`src/rtl/ysyx_23060240_csr_pkg.sv`:
```
// Shared definitions for the CSR sequencer: op encodings, CSR addresses, mcause codes, FSM states.
// Consumed by ysyx_23060240_csr_seq (feature macro CSR_SEQ_ILLEGAL_CHK_EN) and ysyx_23060240_csr_alu.
package ysyx_23060240_csr_pkg;

  localparam logic [2:0] OpCsrrw = 3'd0;
  localparam logic [2:0] OpCsrrs = 3'd1;
  localparam logic [2:0] OpCsrrc = 3'd2;
  localparam logic [2:0] OpEcall = 3'd3;
  localparam logic [2:0] OpMret  = 3'd4;

  localparam logic [11:0] CsrMstatus = 12'h300;
  localparam logic [11:0] CsrMtvec   = 12'h305;
  localparam logic [11:0] CsrMepc    = 12'h341;
  localparam logic [11:0] CsrMcause  = 12'h342;

  localparam logic [31:0] McauseEcallM  = 32'hb;
  localparam logic [31:0] McauseIllegal = 32'h2;

  typedef enum logic [2:0] {
    StIdle,
    StRd,
    StWr,
    StEcMepc,
    StEcCause,
    StRdVec,
    StRdEpc,
    StResp
  } seq_state_e;

  function automatic logic csr_addr_known(input logic [11:0] addr);
    return (addr == CsrMstatus) || (addr == CsrMtvec) || (addr == CsrMepc) || (addr == CsrMcause);
  endfunction

endpackage

```
`src/rtl/ysyx_23060240_csr_seq_if.sv`:
```
// EXU request, CSR-file port and IFU response signals of the CSR sequencer.
// master = sequencer side, slave = EXU / CSR file / IFU side.
interface ysyx_23060240_csr_seq_if #(
  parameter int unsigned XLEN = 32
);
  logic            req_valid;
  logic            req_ready;
  logic [2:0]      req_op;
  logic [11:0]     req_csr;
  logic [XLEN-1:0] req_src;
  logic            req_src_x0;
  logic [XLEN-1:0] req_pc;

  logic [11:0]     csr_addr;
  logic [XLEN-1:0] csr_wdata;
  logic            csr_wen;
  logic            csr_ren;
  logic [XLEN-1:0] csr_rdata;

  logic            rsp_valid;
  logic            rsp_ready;
  logic [XLEN-1:0] rsp_rd_data;
  logic            rsp_redirect;
  logic [XLEN-1:0] rsp_pc;

  modport master (
    input  req_valid, req_op, req_csr, req_src, req_src_x0, req_pc,
    output req_ready,
    output csr_addr, csr_wdata, csr_wen, csr_ren,
    input  csr_rdata,
    output rsp_valid, rsp_rd_data, rsp_redirect, rsp_pc,
    input  rsp_ready
  );

  modport slave (
    output req_valid, req_op, req_csr, req_src, req_src_x0, req_pc,
    input  req_ready,
    input  csr_addr, csr_wdata, csr_wen, csr_ren,
    output csr_rdata,
    input  rsp_valid, rsp_rd_data, rsp_redirect, rsp_pc,
    output rsp_ready
  );
endinterface

```
`src/rtl/ysyx_23060240_csr_alu.sv`:
```
// Combinational CSR write-data generator: swap, set-bits or clear-bits of the old value.
module ysyx_23060240_csr_alu
  import ysyx_23060240_csr_pkg::*;
#(
  parameter int unsigned XLEN = 32
) (
  input  logic [2:0]      i_op,
  input  logic [XLEN-1:0] i_old,
  input  logic [XLEN-1:0] i_src,
  output logic [XLEN-1:0] o_wdata
);

  always_comb begin
    o_wdata = i_src;
    case (i_op)
      OpCsrrs: o_wdata = i_old | i_src;
      OpCsrrc: o_wdata = i_old & ~i_src;
      default: o_wdata = i_src;
    endcase
  end

endmodule

```
`src/rtl/ysyx_23060240_csr_seq.sv`:
```
// CSR sequencer: turns one CSR-class op into a short series of CSR-file reads/writes.
// Optional CSR_SEQ_ILLEGAL_CHK_EN traps CSR ops to unknown addresses as illegal instructions.
module ysyx_23060240_csr_seq
  import ysyx_23060240_csr_pkg::*;
#(
  parameter int unsigned     XLEN      = 32,
  parameter logic [XLEN-1:0] MCAUSE_EC = XLEN'(McauseEcallM)
) (
  input logic                      clk,
  input logic                      rst_n,
  ysyx_23060240_csr_seq_if.master  bus
);

  seq_state_e      r_state;
  seq_state_e      w_state_d;
  logic [2:0]      r_op;
  logic [11:0]     r_csr;
  logic [XLEN-1:0] r_src;
  logic            r_src_x0;
  logic [XLEN-1:0] r_pc;
  logic [XLEN-1:0] r_old;
  logic [XLEN-1:0] r_rsp_pc;
  logic            r_redirect;
  logic            w_accept;
  logic            w_redirect;
  logic [XLEN-1:0] w_alu_wdata;
  logic [XLEN-1:0] w_cause;
  logic            w_illegal;

`ifdef CSR_SEQ_ILLEGAL_CHK_EN
  logic r_illegal;

  assign w_illegal = ((bus.req_op == OpCsrrw) || (bus.req_op == OpCsrrs) ||
                      (bus.req_op == OpCsrrc)) && !csr_addr_known(bus.req_csr);
  assign w_cause   = r_illegal ? XLEN'(McauseIllegal) : MCAUSE_EC;
`else
  assign w_illegal = 1'b0;
  assign w_cause   = MCAUSE_EC;
`endif

  assign w_accept   = bus.req_valid && (r_state == StIdle);
  assign w_redirect = (bus.req_op == OpEcall) || (bus.req_op == OpMret) || w_illegal;

  ysyx_23060240_csr_alu #(
    .XLEN (XLEN)
  ) u_alu (
    .i_op    (r_op),
    .i_old   (r_old),
    .i_src   (r_src),
    .o_wdata (w_alu_wdata)
  );

  always_ff @(posedge clk or negedge rst_n) begin
    if (!rst_n) begin
      r_state    <= StIdle;
      r_op       <= '0;
      r_csr      <= '0;
      r_src      <= '0;
      r_src_x0   <= 1'b0;
      r_pc       <= '0;
      r_old      <= '0;
      r_rsp_pc   <= '0;
      r_redirect <= 1'b0;
`ifdef CSR_SEQ_ILLEGAL_CHK_EN
      r_illegal  <= 1'b0;
`endif
    end else begin
      r_state <= w_state_d;
      if (w_accept) begin
        r_op       <= bus.req_op;
        r_csr      <= bus.req_csr;
        r_src      <= bus.req_src;
        r_src_x0   <= bus.req_src_x0;
        r_pc       <= bus.req_pc;
        r_old      <= '0;
        r_rsp_pc   <= '0;
        r_redirect <= w_redirect;
`ifdef CSR_SEQ_ILLEGAL_CHK_EN
        r_illegal  <= w_illegal;
`endif
      end
      if (r_state == StRd) r_old <= bus.csr_rdata;
      if ((r_state == StRdVec) || (r_state == StRdEpc)) r_rsp_pc <= bus.csr_rdata;
    end
  end

  always_comb begin
    w_state_d = r_state;
    case (r_state)
      StIdle: begin
        if (bus.req_valid) begin
          case (bus.req_op)
            OpCsrrw, OpCsrrs, OpCsrrc: w_state_d = w_illegal ? StEcMepc : StRd;
            OpEcall:                   w_state_d = StEcMepc;
            OpMret:                    w_state_d = StRdEpc;
            default:                   w_state_d = StResp;
          endcase
        end
      end
      // Set/clear with rs1 == x0 is a pure read.
      StRd:      w_state_d = ((r_op != OpCsrrw) && r_src_x0) ? StResp : StWr;
      StWr:      w_state_d = StResp;
      StEcMepc:  w_state_d = StEcCause;
      StEcCause: w_state_d = StRdVec;
      StRdVec:   w_state_d = StResp;
      StRdEpc:   w_state_d = StResp;
      StResp:    if (bus.rsp_ready) w_state_d = StIdle;
      default:   w_state_d = StIdle;
    endcase
  end

  always_comb begin
    bus.csr_addr  = '0;
    bus.csr_wdata = '0;
    bus.csr_wen   = 1'b0;
    bus.csr_ren   = 1'b0;
    case (r_state)
      StRd: begin
        bus.csr_ren  = 1'b1;
        bus.csr_addr = r_csr;
      end
      StWr: begin
        bus.csr_wen   = 1'b1;
        bus.csr_addr  = r_csr;
        bus.csr_wdata = w_alu_wdata;
      end
      StEcMepc: begin
        bus.csr_wen   = 1'b1;
        bus.csr_addr  = CsrMepc;
        bus.csr_wdata = r_pc;
      end
      StEcCause: begin
        bus.csr_wen   = 1'b1;
        bus.csr_addr  = CsrMcause;
        bus.csr_wdata = w_cause;
      end
      StRdVec: begin
        bus.csr_ren  = 1'b1;
        bus.csr_addr = CsrMtvec;
      end
      StRdEpc: begin
        bus.csr_ren  = 1'b1;
        bus.csr_addr = CsrMepc;
      end
      default: ;
    endcase
  end

  assign bus.req_ready    = (r_state == StIdle);
  assign bus.rsp_valid    = (r_state == StResp);
  assign bus.rsp_rd_data  = bus.rsp_valid ? r_old : '0;
  assign bus.rsp_redirect = bus.rsp_valid && r_redirect;
  assign bus.rsp_pc       = bus.rsp_valid ? r_rsp_pc : '0;

endmodule

```
`src/flat_wrapper.sv`:
```
// flat-port wrapper written by rule: the top's interface ports become plain ports
module ysyx_23060240_csr_seq_flat import ysyx_23060240_csr_pkg::*;
#(
  parameter int unsigned     XLEN      = 32,
  parameter logic [XLEN-1:0] MCAUSE_EC = XLEN'(McauseEcallM)
)
  (clk, rst_n, bus_req_valid, bus_req_op, bus_req_csr, bus_req_src, bus_req_src_x0, bus_req_pc, bus_req_ready, bus_csr_addr, bus_csr_wdata, bus_csr_wen, bus_csr_ren, bus_csr_rdata, bus_rsp_valid, bus_rsp_rd_data, bus_rsp_redirect, bus_rsp_pc, bus_rsp_ready);
  ysyx_23060240_csr_seq_if #(.XLEN(XLEN)) bus_i ();
  input logic clk;
  input logic rst_n;
  input wire logic [$bits(bus_i.req_valid)-1:0] bus_req_valid;
  input wire logic [$bits(bus_i.req_op)-1:0] bus_req_op;
  input wire logic [$bits(bus_i.req_csr)-1:0] bus_req_csr;
  input wire logic [$bits(bus_i.req_src)-1:0] bus_req_src;
  input wire logic [$bits(bus_i.req_src_x0)-1:0] bus_req_src_x0;
  input wire logic [$bits(bus_i.req_pc)-1:0] bus_req_pc;
  output wire logic [$bits(bus_i.req_ready)-1:0] bus_req_ready;
  output wire logic [$bits(bus_i.csr_addr)-1:0] bus_csr_addr;
  output wire logic [$bits(bus_i.csr_wdata)-1:0] bus_csr_wdata;
  output wire logic [$bits(bus_i.csr_wen)-1:0] bus_csr_wen;
  output wire logic [$bits(bus_i.csr_ren)-1:0] bus_csr_ren;
  input wire logic [$bits(bus_i.csr_rdata)-1:0] bus_csr_rdata;
  output wire logic [$bits(bus_i.rsp_valid)-1:0] bus_rsp_valid;
  output wire logic [$bits(bus_i.rsp_rd_data)-1:0] bus_rsp_rd_data;
  output wire logic [$bits(bus_i.rsp_redirect)-1:0] bus_rsp_redirect;
  output wire logic [$bits(bus_i.rsp_pc)-1:0] bus_rsp_pc;
  input wire logic [$bits(bus_i.rsp_ready)-1:0] bus_rsp_ready;
  assign bus_i.req_valid = bus_req_valid;
  assign bus_i.req_op = bus_req_op;
  assign bus_i.req_csr = bus_req_csr;
  assign bus_i.req_src = bus_req_src;
  assign bus_i.req_src_x0 = bus_req_src_x0;
  assign bus_i.req_pc = bus_req_pc;
  assign bus_req_ready = bus_i.req_ready;
  assign bus_csr_addr = bus_i.csr_addr;
  assign bus_csr_wdata = bus_i.csr_wdata;
  assign bus_csr_wen = bus_i.csr_wen;
  assign bus_csr_ren = bus_i.csr_ren;
  assign bus_i.csr_rdata = bus_csr_rdata;
  assign bus_rsp_valid = bus_i.rsp_valid;
  assign bus_rsp_rd_data = bus_i.rsp_rd_data;
  assign bus_rsp_redirect = bus_i.rsp_redirect;
  assign bus_rsp_pc = bus_i.rsp_pc;
  assign bus_i.rsp_ready = bus_rsp_ready;
  ysyx_23060240_csr_seq #(.XLEN(XLEN), .MCAUSE_EC(MCAUSE_EC)) u_core (.clk(clk), .rst_n(rst_n), .bus(bus_i));
endmodule
```
`config.mk`:
```
export PLATFORM = ihp-sg13g2
export DESIGN_NAME = ysyx_23060240_csr_seq_flat
export DESIGN_NICKNAME = d
export VERILOG_FILES = /design/src/rtl/ysyx_23060240_csr_pkg.sv /design/src/rtl/ysyx_23060240_csr_seq_if.sv /design/src/rtl/ysyx_23060240_csr_alu.sv /design/src/rtl/ysyx_23060240_csr_seq.sv /design/src/flat_wrapper.sv
export SDC_FILE = /design/constraint.sdc
export NUM_CORES = 1
export LEC_CHECK = 0
export ABC_CLOCK_PERIOD_IN_PS = 1400
export BUFFER_PORTS_ARGS = -buffer_cell sg13g2_buf_2
export CAP_MARGIN = 25
export CORE_UTILIZATION = 50
export DETAILED_ROUTE_END_ITERATION = 8
export PLACE_DENSITY = 0.75
export SKIP_CTS_REPAIR_TIMING = 1
export SLEW_MARGIN = 5
export SYNTH_ARGS = -nofsm -noshare
export SYNTH_HDL_FRONTEND = slang
export SYNTH_HIERARCHICAL = 1
export SYNTH_SLANG_ARGS = --single-unit
```
`constraint.sdc`:
```
create_clock -name clk -period 1.4 [get_ports clk]
set_clock_uncertainty 0.1 [all_clocks]
set_input_delay 0.07 -clock clk [delete_from_list [all_inputs] [get_ports clk]]
set_output_delay 0.07 -clock clk [all_outputs]
set_load 0.02 [all_outputs]
```
==> results of run 1 <==
cell usage in the layout, fill, tap and decap left out, drive strengths merged, types with 6 or more instances in the layout:
cell type,netlist,routed
a22oi,31,31
nor2,41,41
nor3,6,6
a221oi,32,32
o21ai,75,75
and2,75,75
dfrbpq,148,148
mux2,80,80
dlygate4sd3,0,115
a21oi,43,43
inv,97,109
nand2,110,110
buf,61,439
synth_stat cells:
cell	instances
dfrbpq_1	148
nand2_1	109
inv_1	97
mux2_1	80
and2_1	75
o21ai_1	75
nor2_1	41
a221oi_1	32
a22oi_1	31
a21oi_2	30
buf_2	23
buf_1	19
a21oi_1	13
buf_16	7
buf_4	7
buf_8	5
nand2b_1	5
nor3_1	4
a21o_1	2
nand3_1	2
nor2b_1	2
nor3_2	2
and3_1	1
nand2_2	1
nor2b_2	1
nor4_1	1
or3_1	1
xor2_1	1
critical path, stage by stage, from the launching register on:
cell,delay (ns)
dfrbpq_2,0.20
nor2b_2,0.22
buf_8,0.14
buf_2,0.10
a221oi_1,0.09
a22oi_1,0.14
inv_1,0.06
buf_2,0.11
how the worst max path moves through the flow:
stage / from / end
2_1_floorplan: u_core/r_state[0]$_DFFE_PN0P_ / u_core/r_op[1]$_DFFE_PN0P_
5_1_grt: u_core/r_op[2]$_DFFE_PN0P_ / bus_csr_wdata[24]
6_report: u_core/r_op[1]$_DFFE_PN0P_ / bus_csr_wdata[25]
4_1_cts: u_core/r_op[0]$_DFFE_PN0P_ / bus_csr_wdata[7]
3_5_place_dp: u_core/r_op[0]$_DFFE_PN0P_ / bus_csr_wdata[7]
3_3_place_gp: u_core/r_op[0]$_DFFE_PN0P_ / bus_csr_wdata[5]
stage by stage:
step | cell area (µm²) | std cells | TNS [ns]
final | 21200 | 1320 | -7.11
after global routing | 21200 | 1320 | -17.22
after CTS | 18100 | 1172 | -17.61
after detailed placement | 16500 | 1111 | 0
after global placement | 16500 | 1110 | 0
after floorplan | 14200 | 815 | 0
kinds of logic (layout without fill, tap and decap cells):
kind of cell / Yosys count / after routing
AND/OR/NAND/NOR: 245 / 245
multiplexers: 80 / 80
XOR/XNOR: 1 / 1
AO/OA/AOI/OAI: 183 / 183
flip-flops: 148 / 148
buffers and inverters: 158 / 663
routing by layer:
metal,vias to the layer above,part of all wire (%),wire length [µm],track usage (%)
Metal3,394,42,16600,17.6
Metal5,-,0.040,16,0
Metal1,3844,-,-,-
Metal4,6,6.9,2760,0
Metal2,3780,51,20400,26.0
layout make-up:
class	count	area (µm²)	share of cell area (%)
Inverter	97	535	2.52
Clock inverter	12	65.3	0.308
Clock buffer	49	1500	7.08
Timing Repair Buffer	505	6330	29.8
Sequential cell	148	7260	34.2
Multi-Input combinational cell	509	5540	26.1
where the power goes:
group / internal [mW] / total (mW) / switching (mW)
registers: 8.51 / 9.52 / 1.02
logic: 4.37 / 8.69 / 4.32
clock network: 3.41 / 4.90 / 1.49
total: 16.3 / 23.1 / 6.83
registers in the layout, summed over array words and instances (netlist names), 3 cells and up:
name / cells
u_core/r_old: 32
u_core/r_rsp_pc: 32
u_core/r_src: 32
u_core/r_csr: 12
u_core/r_state: 3
u_core/r_op: 3
u_core/r_pc: 32
==> key figures, run 1 <==
Floorplan
  – Io pins: 229
  – Die ar.: 41,300 µm²
  – DIE WIDTH: 203 µm
  – Rows: 44
  – Starting Density: around half
  – Die Span Y: about 200 µm
  – Core area: between 20,000 and 30,000 µm²
  – Tapcells: 0

Final layout
  – Finished Core Util: between 70% and 80%
  – Share of cells above drive strength 1: around a third
  – Fillers: a little over 1,000
  – Fin nets: 1,426
  – Antenna cells: 0
  – Synthesis-to-layout area growth: 49.9%

Timing
  – Fin. Hold Viols: 0
  – Setup ws final: -0.202 ns
  – Tmin final: between 1.5 and 2 ns
  – Max-fanout violation count: 1
  – Fmax: ~0.62 GHz
  – Worst-Margin Slew: roughly 0.3 ns
  – Tcrit/Tclk final: 114%
  – Final Setup Violations: 99
  – Worst hold slack: 0.142 ns
  – Slew HR: 88.2%
  – RSZ-0062 raised after global routing: true
  – Slew Viols, Final: 0

Place
  – Pre-CTS setup slack: about 0.11 ns
  – Detailed Place HPWL: 26,500 µm
  – Number of port buffers: 228
  – RD Place Congestion: 0.542

Global routing
  – Number of global-route vias before repair: between 7,000 and 8,000
  – First-pass GRT wire length: about 50,000 µm
  – GRT Util Overall: around a tenth
  – Grt total ovfl: 0
  – Largest net degree at the start of global routing: 17
  – Number of antenna violations at the first check in global routing: 0

Drt
  – DRC: 0
  – WL per Instance: approximately 30 µm
  – Vias/cell: 6.08
  – Routed WL: about 40,000 µm
  – Initial DRC count: 587
  – Via Count: 8,024
  – Pre-antenna DRT Iters: 5
  – Antenna-violating nets left: 0

Clock network
  – CTS clock-pin slew for the worst setup and hold paths: around 0.03 ns
  – CTS Buf Count: roughly 50
  – CTS Root Cell: buf_8
  – Worst skew pair latency: 0.37 ns
  – Clk sinks: ~150
  – CTS max path bufs: 3
  – CTS tree: built
  – Clock H-tree levels: 5

Status
  – Outcome: complete, but fails checks
  – Failing checks: fanout limit, setup timing

Critical path
  – Worst-path maximum fanout: 7
  – CP Capture Type: primary output
  – Reg2Reg Depth: 9
  – Startpoint Class: register
  – Kind of critical path: register to primary output
  – Reg2reg start: u_core/r_state[1]$_DFFE_PN0P_
  – Arr. time, crit path: 1.43 ns
  – Reg2Reg Setup Slack: -0.04 ns
  – Data required time of the worst path: about 1.2 ns
  – Reg2Reg Capture Point: u_core/r_src[26]$_DFFE_PN0P_

Yosys
  – Mapped Cells: 815
  – Top post-synthesis cells by area: dfrbpq_1, mux2_1, nand2_1
  – Area leader, netlist: dfrbpq_1
  – Area share of and/or/nand/nor cells after synthesis: ~14%
  – Register area share after synthesis: between 50% and 60%
  – Largest family of logic cells by synthesized area: compound AO/OA/AOI/OAI gates
  – Post-synth cell types: 28
  – Syn nets: a little over 900
  – Synth Warn #: 5
  – Compound-Gate Fraction of Synth Area: 14.5%
  – Xor/xnor share of the synthesized area: less than 1%
  – Synthesized flop and latch total: roughly 150
  – Area of the mapped netlist: 14,200 µm²
  – Synth Area per Inst: approximately 17 µm²
  – Synth top area share: approximately half
  – Mux cell area share after synthesis: between 10% and 20%

Power and ir drop
  – Pwr Total: roughly 23 mW
  – P per Cell Area: 1090 nW/µm²
  – Worst VDD drop: 13,400 µV
  – Leakage: 669 nW

Min path
  – Hold Startpoint: bus_csr_rdata[13]
  – Hold path endpoint: u_core/r_old[13]$_DFFE_PN0P_
  – Min-delay worst type: input pin to register
  – Hold depth: 4

Job
  – MaxCap Viol Count: 0
Note: power is estimated with default switching activity, not from simulation.
==> run 2, diff against run 1 <==
--- a/config.mk
+++ b/config.mk
@@ -10,7 +10,8 @@
 export CAP_MARGIN = 25
 export CORE_UTILIZATION = 50
 export DETAILED_ROUTE_END_ITERATION = 8
-export PLACE_DENSITY = 0.75
+export PLACE_DENSITY_LB_ADDON = 0.15
+export SETUP_SLACK_MARGIN = 0.4
 export SKIP_CTS_REPAIR_TIMING = 1
 export SLEW_MARGIN = 5
 export SYNTH_ARGS = -nofsm -noshare
==> constraint.sdc (replaced) <==
create_clock -name clk -period 1.4 [get_ports clk]
set_clock_uncertainty 0.1 [all_clocks]
set_input_delay 0.14 -clock clk [delete_from_list [all_inputs] [get_ports clk]]
set_output_delay 0.14 -clock clk [all_outputs]
set_load 0.02 [all_outputs]
==> run 2 against run 1 <==
Net effect: the flow still finishes with violations (fanout limit, setup timing); clock-buffer cell count did not move; wire length up 4.0%; via count rose by 0.87%; first-iteration DRC count fell by 7.7%; global-route usage fell by 0.18 points; setup slack lost 0.10 ns; total power increased by 11%; sequential power increased by 0.6%; critical path depth is 1 higher; combinational power increased by 27%; non-clock buffer count increased by 39.
==> key figures, run 2 (same netlist as run 1, synthesis figures left out) <==
Drt
  – DRC: 0 (unchanged)
  – Via Count: 8,094 (+0.87%)
  – Pre-antenna DRT Iters: 4 (-1)
  – Routed WL: 41,400 µm (+4.0%)
  – Vias/cell: 5.96 (-2.0%)
  – WL per Instance: 30.4 µm (+0.97%)
  – Antenna-violating nets left: 0 (unchanged)
  – Initial DRC count: 542 (-7.7%)

Clock network
  – CTS tree: built
  – CTS clock-pin slew for the worst setup and hold paths: 0.03 ns (about the same)
  – CTS Root Cell: buf_8
  – Worst skew pair latency: 0.37 ns (about the same)
  – Clk sinks: 148 (unchanged)
  – CTS max path bufs: 3 (unchanged)
  – CTS Buf Count: 49 (unchanged)
  – Clock H-tree levels: 5 (unchanged)

Timing
  – Fin. Hold Viols: 0 (unchanged)
  – Setup ws final: -0.306 ns (-0.104 ns)
  – Slew HR: 89.4% (+1.3 points)
  – Tmin final: 1.71 ns (+0.104 ns)
  – Final Setup Violations: 118 (+19%)
  – Fmax: 0.586 GHz (-6.1%)
  – Slew Viols, Final: 0 (unchanged)
  – Tcrit/Tclk final: 122% (+7.4 points)
  – Worst-Margin Slew: 0.266 ns (-0.0316 ns)
  – Max-fanout violation count: 1 (unchanged)
  – RSZ-0062 raised after global routing: true

Critical path
  – Data required time of the worst path: 1.16 ns (-0.07 ns)
  – Startpoint Class: register
  – Worst-path maximum fanout: 8 (+1)
  – Reg2Reg Setup Slack: -0.03 ns (about the same)
  – CP Capture Point: bus_csr_wdata[18]
  – Arr. time, crit path: 1.47 ns (+0.04 ns)
  – Reg2reg start: u_core/r_state[0]$_DFFE_PN0P_
  – CP Capture Type: primary output
  – Worst setup path startpoint: u_core/r_state[0]$_DFFE_PN0P_
  – Reg2Reg Capture Point: u_core/r_rsp_pc[24]$_DFFE_PN0P_
  – Reg2Reg Depth: 10 (+1)
  – Kind of critical path: register to primary output

Final layout
  – Antenna cells: 0 (unchanged)
  – Leading cell type in the layout, fill and taps excluded: buf_2
  – Share of cells above drive strength 1: 42.7% (+11 points)
  – Most frequent cells in the layout: buf_2, buf_8, dfrbpq_1, dlygate4sd3_1, mux2_1
  – Final Cell Area: 23,700 µm² (+12%)
  – Synthesis-to-layout area growth: 67.2%
  – Fin nets: 1,465 (+2.7%)
  – Non-filler instance count after layout: 1,359 (+3.0%)

Floorplan
  – Rows: 44 (unchanged)
  – Starting Density: 50.7% (unchanged)
  – Core area: 27,900 µm² (unchanged)
  – Tapcells: 0 (unchanged)
  – Io pins: 229 (unchanged)
  – Die Span Y: 203 µm (unchanged)
  – Die ar.: 41,300 µm² (unchanged)
  – DIE WIDTH: 203 µm (unchanged)

Power and ir drop
  – P per Cell Area: 1080 nW/µm² (-0.81%)
  – Worst VDD drop: 17,700 µV (+32%)
  – Leakage: 589 nW (-12%)

Global routing
  – GRT Util Overall: 10.5% (-0.18 points)
  – Number of global-route vias before repair: 7,398 (+2.8%)
  – Grt total ovfl: 0 (unchanged)
  – Largest net degree at the start of global routing: 17 (unchanged)
  – First-pass GRT wire length: 50,200 µm (-0.50%)
  – Number of antenna violations at the first check in global routing: 0 (unchanged)

Place
  – Area after DPL: 16,900 µm² (+2.2%)
  – Detailed Place HPWL: 25,700 µm (-3.0%)
  – Pre-CTS setup slack: 0.0138 ns (-0.101 ns)
  – Cells after DPL: 1,112 (+0.090%)
  – Number of port buffers: 228 (unchanged)
  – RD Place Congestion: 0.570 (+5.2%)

Job
  – MaxCap Viol Count: 0 (unchanged)

Min path
  – Min-delay worst type: input pin to async pin

Status
  – Failing checks: fanout limit, setup timing
  – Outcome: complete, but fails checks
-- run 2: worst max-delay path, stage by stage, from the launching register on --
cell and delay (ns):
dfrbpq_2 0.23, buf_1 0.11, nor3_2 0.18, buf_2 0.14
buf_8 0.09, buf_8 0.08, a22oi_1 0.11, inv_2 0.07
buf_8 0.08
-- run 2: where the power goes --
group / internal [mW] / total [mW] / switching, mW
Sequential: 8.51 / 9.58 / 1.07
Clock: 3.41 / 4.97 / 1.56
Combinational: 6.16 / 11.0 / 4.87
Total: 18.1 / 25.6 / 7.50
-- run 2: how the worst min path moves through the flow --
stage / end / cells after the start
floorplan: u_core/r_csr[0]$_DFFE_PN0P_ / 0
global placement: u_core/r_rsp_pc[31]$_DFFE_PN0P_ / 2
detailed placement: u_core/r_rsp_pc[31]$_DFFE_PN0P_ / 2
CTS: u_core/r_old[5]$_DFFE_PN0P_ / 3
global route: u_core/r_old[25]$_DFFE_PN0P_ / 2
finish: u_core/r_old[25]$_DFFE_PN0P_ / 2
-- run 2: per-layer routing --
metal | part of all wire (%) | track usage, % | wire [µm]
Metal2 | 55 | 25.4 | 22800
Metal3 | 40 | 17.2 | 16600
Metal4 | 4.7 | 0.215 | 1960
Metal5 | 0 | 0 | 0
-- run 2: cell type report --
cell class / count / area (µm²)
clock buffer: 49 / 1500
multi-input combinational: 509 / 5850
fill: 847 / 4260
sequential: 148 / 7260
clock inverter: 12 / 65.3
inverter: 97 / 593
timing repair buffer: 544 / 8410
-- run 2: through the flow --
step | utilization (%) | hold WS (ns) | power (mW) | TNS (ns)
CTS | 66.0 | -0.181 | 21.3 | -22.27
detailed placement | 60.4 | 0.181 | 16.4 | 0
global placement | 60.3 | 0.177 | 16.3 | 0
finish | 84.8 | 0.0566 | 25.6 | -14.17
global route | 84.8 | 0.0478 | 26.6 | -21.34
floorplan | - | 0.135 | 14.2 | 0
==> run 3, diff against run 2 <==
--- a/config.mk
+++ b/config.mk
@@ -5,7 +5,7 @@
 export SDC_FILE = /design/constraint.sdc
 export NUM_CORES = 1
 export LEC_CHECK = 0
-export ABC_CLOCK_PERIOD_IN_PS = 1400
+export ABC_CLOCK_PERIOD_IN_PS = 1600
 export BUFFER_PORTS_ARGS = -buffer_cell sg13g2_buf_2
 export CAP_MARGIN = 25
 export CORE_UTILIZATION = 50
==> constraint.sdc (replaced) <==
create_clock -name clk -period 1.6 [get_ports clk]
set_clock_uncertainty 0.1 [all_clocks]
set_input_delay 0.16 -clock clk [delete_from_list [all_inputs] [get_ports clk]]
set_output_delay 0.16 -clock clk [all_outputs]
set_load 0.02 [all_outputs]
==> run 3 against run 2 <==
Net effect: the run still ends with fanout limit, setup timing unresolved; clock power down 12%; sequential share of layout area is 0.46 points higher; core utilization down 1.3 points; critical path type unchanged; largest power group unchanged; highest routed layer unchanged.
==> key figures, run 3 (same netlist as run 1, synthesis figures left out) <==
Timing
  – Final Setup Violations: 87 (-26%)
  – Worst hold slack: 0.168 ns (+0.112 ns)
  – Slew HR: 88.9% (-0.49 points)
  – Slew Viols, Final: 0 (unchanged)
  – Fin. Hold Viols: 0 (unchanged)
  – Max-fanout violation count: 1 (unchanged)
  – Setup_tns: -4.09 ns (+10.08 ns)
  – Fmax: ~0.56 GHz
  – RSZ-0062 raised after global routing: true
  – Setup ws final: -0.178 ns (+0.128 ns)
  – Tcrit/Tclk final: 111%
  – Tmin final: 1.78 ns
  – Worst-Margin Slew: 0.278 ns (+0.0122 ns)

Critical path
  – Data required time of the worst path: 1.34 ns (+0.18 ns)
  – Reg2Reg Setup Slack: 0.23 ns (+0.26 ns)
  – Critical path's slowest cell: dfrbpq_2
  – CP Capture Type: primary output
  – CP max stage delay: 0.21 ns (-0.02 ns)
  – Worst Path Buf+Inv: 2 (-4)
  – Kind of critical path: register to primary output
  – Worst path cell trace: a21oi_2, buf_1, a21oi_2, a221oi_1, a21oi_1, o21ai_1, buf_2
  – Worst-path maximum fanout: 5 (-3)
  – Crit-path most repeated cell: a21oi_2
  – Startpoint Class: register
  – CP delay by family, top: compound AO/OA/AOI/OAI gates
  – Arr. time, crit path: 1.52 ns (+0.05 ns)

Clock network
  – CTS max path bufs: 3 (unchanged)
  – Worst skew pair latency: 0.37 ns (about the same)
  – CTS Root Cell: buf_8
  – CTS tree: built
  – CTS clock-pin slew for the worst setup and hold paths: 0.03 ns (about the same)
  – Clk sinks: 148 (unchanged)
  – CTS Buf Count: 49 (unchanged)
  – Clock H-tree levels: 5 (unchanged)

Floorplan
  – Io pins: 229 (unchanged)
  – DIE WIDTH: 203 µm (unchanged)
  – Core area: 27,900 µm² (unchanged)
  – Die Span Y: 203 µm (unchanged)
  – Tapcells: 0 (unchanged)
  – Rows: 44 (unchanged)
  – Die ar.: 41,300 µm² (unchanged)
  – Starting Density: 50.7% (unchanged)

Global routing
  – First-pass GRT wire length: 48,900 µm (-2.7%)
  – Grt total ovfl: 0 (unchanged)
  – Number of antenna violations at the first check in global routing: 0 (unchanged)
  – Largest net degree at the start of global routing: 17 (unchanged)
  – GRT Util Overall: 10.3% (-0.17 points)
  – Number of global-route vias before repair: 7,015 (-5.2%)

Place
  – Number of port buffers: 228 (unchanged)
  – RD Place Congestion: 0.554 (-2.9%)
  – Cells after DPL: 1,101 (-0.99%)
  – Pre-CTS setup slack: 0.0451 ns (+0.0313 ns)
  – Detailed Place HPWL: 25,700 µm (about the same)
  – Area after DPL: 16,400 µm² (-2.5%)

Power and ir drop
  – P per Cell Area: 946 nW/µm² (-12%)
  – Pwr Total: 22.1 mW (-14%)
  – Worst VDD drop: 25,400 µV (+43%)
  – Leakage: 608 nW (+3.2%)

Final layout
  – Fillers: 821 (-3.1%)
  – Synthesis-to-layout area growth: 64.7%
  – Share of cells above drive strength 1: 37.4% (-5.2 points)
  – Leading cell type in the layout, fill and taps excluded: buf_2
  – Finished Core Util: 83.5% (-1.3 points)
  – Non-filler instance count after layout: 1,354 (-0.37%)
  – Final Cell Area: 23,300 µm² (-1.5%)
  – Fin nets: 1,459 (-0.41%)
  – Antenna cells: 0 (unchanged)
  – Most frequent cells in the layout: buf_2, dfrbpq_1, buf_8, dlygate4sd3_1, inv_1

Drt
  – Via Count: 8,116 (+0.27%)
  – Pre-antenna DRT Iters: 5 (+1)
  – WL per Instance: 30.8 µm (+1.3%)
  – Initial DRC count: 480 (-11%)
  – Routed WL: 41,700 µm (+0.93%)
  – DRC: 0 (unchanged)
  – Vias/cell: 5.99 (+0.64%)
  – Antenna-violating nets left: 0 (unchanged)

Min path
  – Min-delay worst type: input pin to async pin

Status
  – Outcome: complete, but fails checks
  – Failing checks: fanout limit, setup timing

Job
  – MaxCap Viol Count: 0 (unchanged)
==> run 3: changes by cell type in the layout (fill, tap and decap cells not counted), moves of 9 or more <==
cell	before	now
inv_2	30	3
buf_1	66	83
buf_8	150	118
buf_16	43	53
nor2_2	12	3
nor2_1	29	38
inv_1	77	105
==> run 3: cell type report <==
| class | count | area [µm²] | area share [%] |
|---|---|---|---|
| Clock buffer | 50 | 1510 | 6.48 |
| Clock inverter | 12 | 65.3 | 0.280 |
| Inverter | 97 | 539 | 2.31 |
| Multi-Input combinational cell | 509 | 5770 | 24.7 |
| Sequential cell | 148 | 7260 | 31.1 |
| Timing Repair Buffer | 538 | 8180 | 35.1 |
==> run 3: metal layers <==
metal	vias up	routed length [µm]	GRT usage, %
Metal1	3921	-	-
Metal2	3864	22600	24.7
Metal3	331	16900	17.3
Metal4	0	2310	0.108
Metal5	-	0	0
==> run 3: path summary, 6_finish.rpt <==
check                           cells after the start                              end                       startpoint
worst max-delay path                                7                 bus_csr_wdata[1]       u_core/r_op[0]$_DFFE_PN0P_
worst min-delay path                                2      u_core/r_src[7]$_DFFE_PN0P_                            rst_n
worst max register to register                      9  u_core/r_rsp_pc[31]$_DFFE_PN0P_    u_core/r_state[2]$_DFFE_PN0P_
worst min register to register                      2  u_core/r_rsp_pc[20]$_DFFE_PN0P_  u_core/r_rsp_pc[20]$_DFFE_PN0P_
max in group asynchronous                           3  u_core/r_rsp_pc[29]$_DFFE_PN0P_                            rst_n
min in group clk                                    2  u_core/r_rsp_pc[20]$_DFFE_PN0P_  u_core/r_rsp_pc[20]$_DFFE_PN0P_
==> run 3: where the power goes <==
group / switching (mW) / internal [mW]
combinational: 4.20 / 5.13
sequential: 0.952 / 7.45
clock: 1.35 / 2.99
==> run 3: worst register-to-register path, stage by stage (launching register included) <==
cell and delay (ns):
dfrbpq_2 0.23, buf_1 0.09, nor3_2 0.19, buf_1 0.14, a22oi_1 0.11, buf_2 0.13
buf_16 0.10, buf_16 0.08, nand2_2 0.03, o21ai_1 0.05
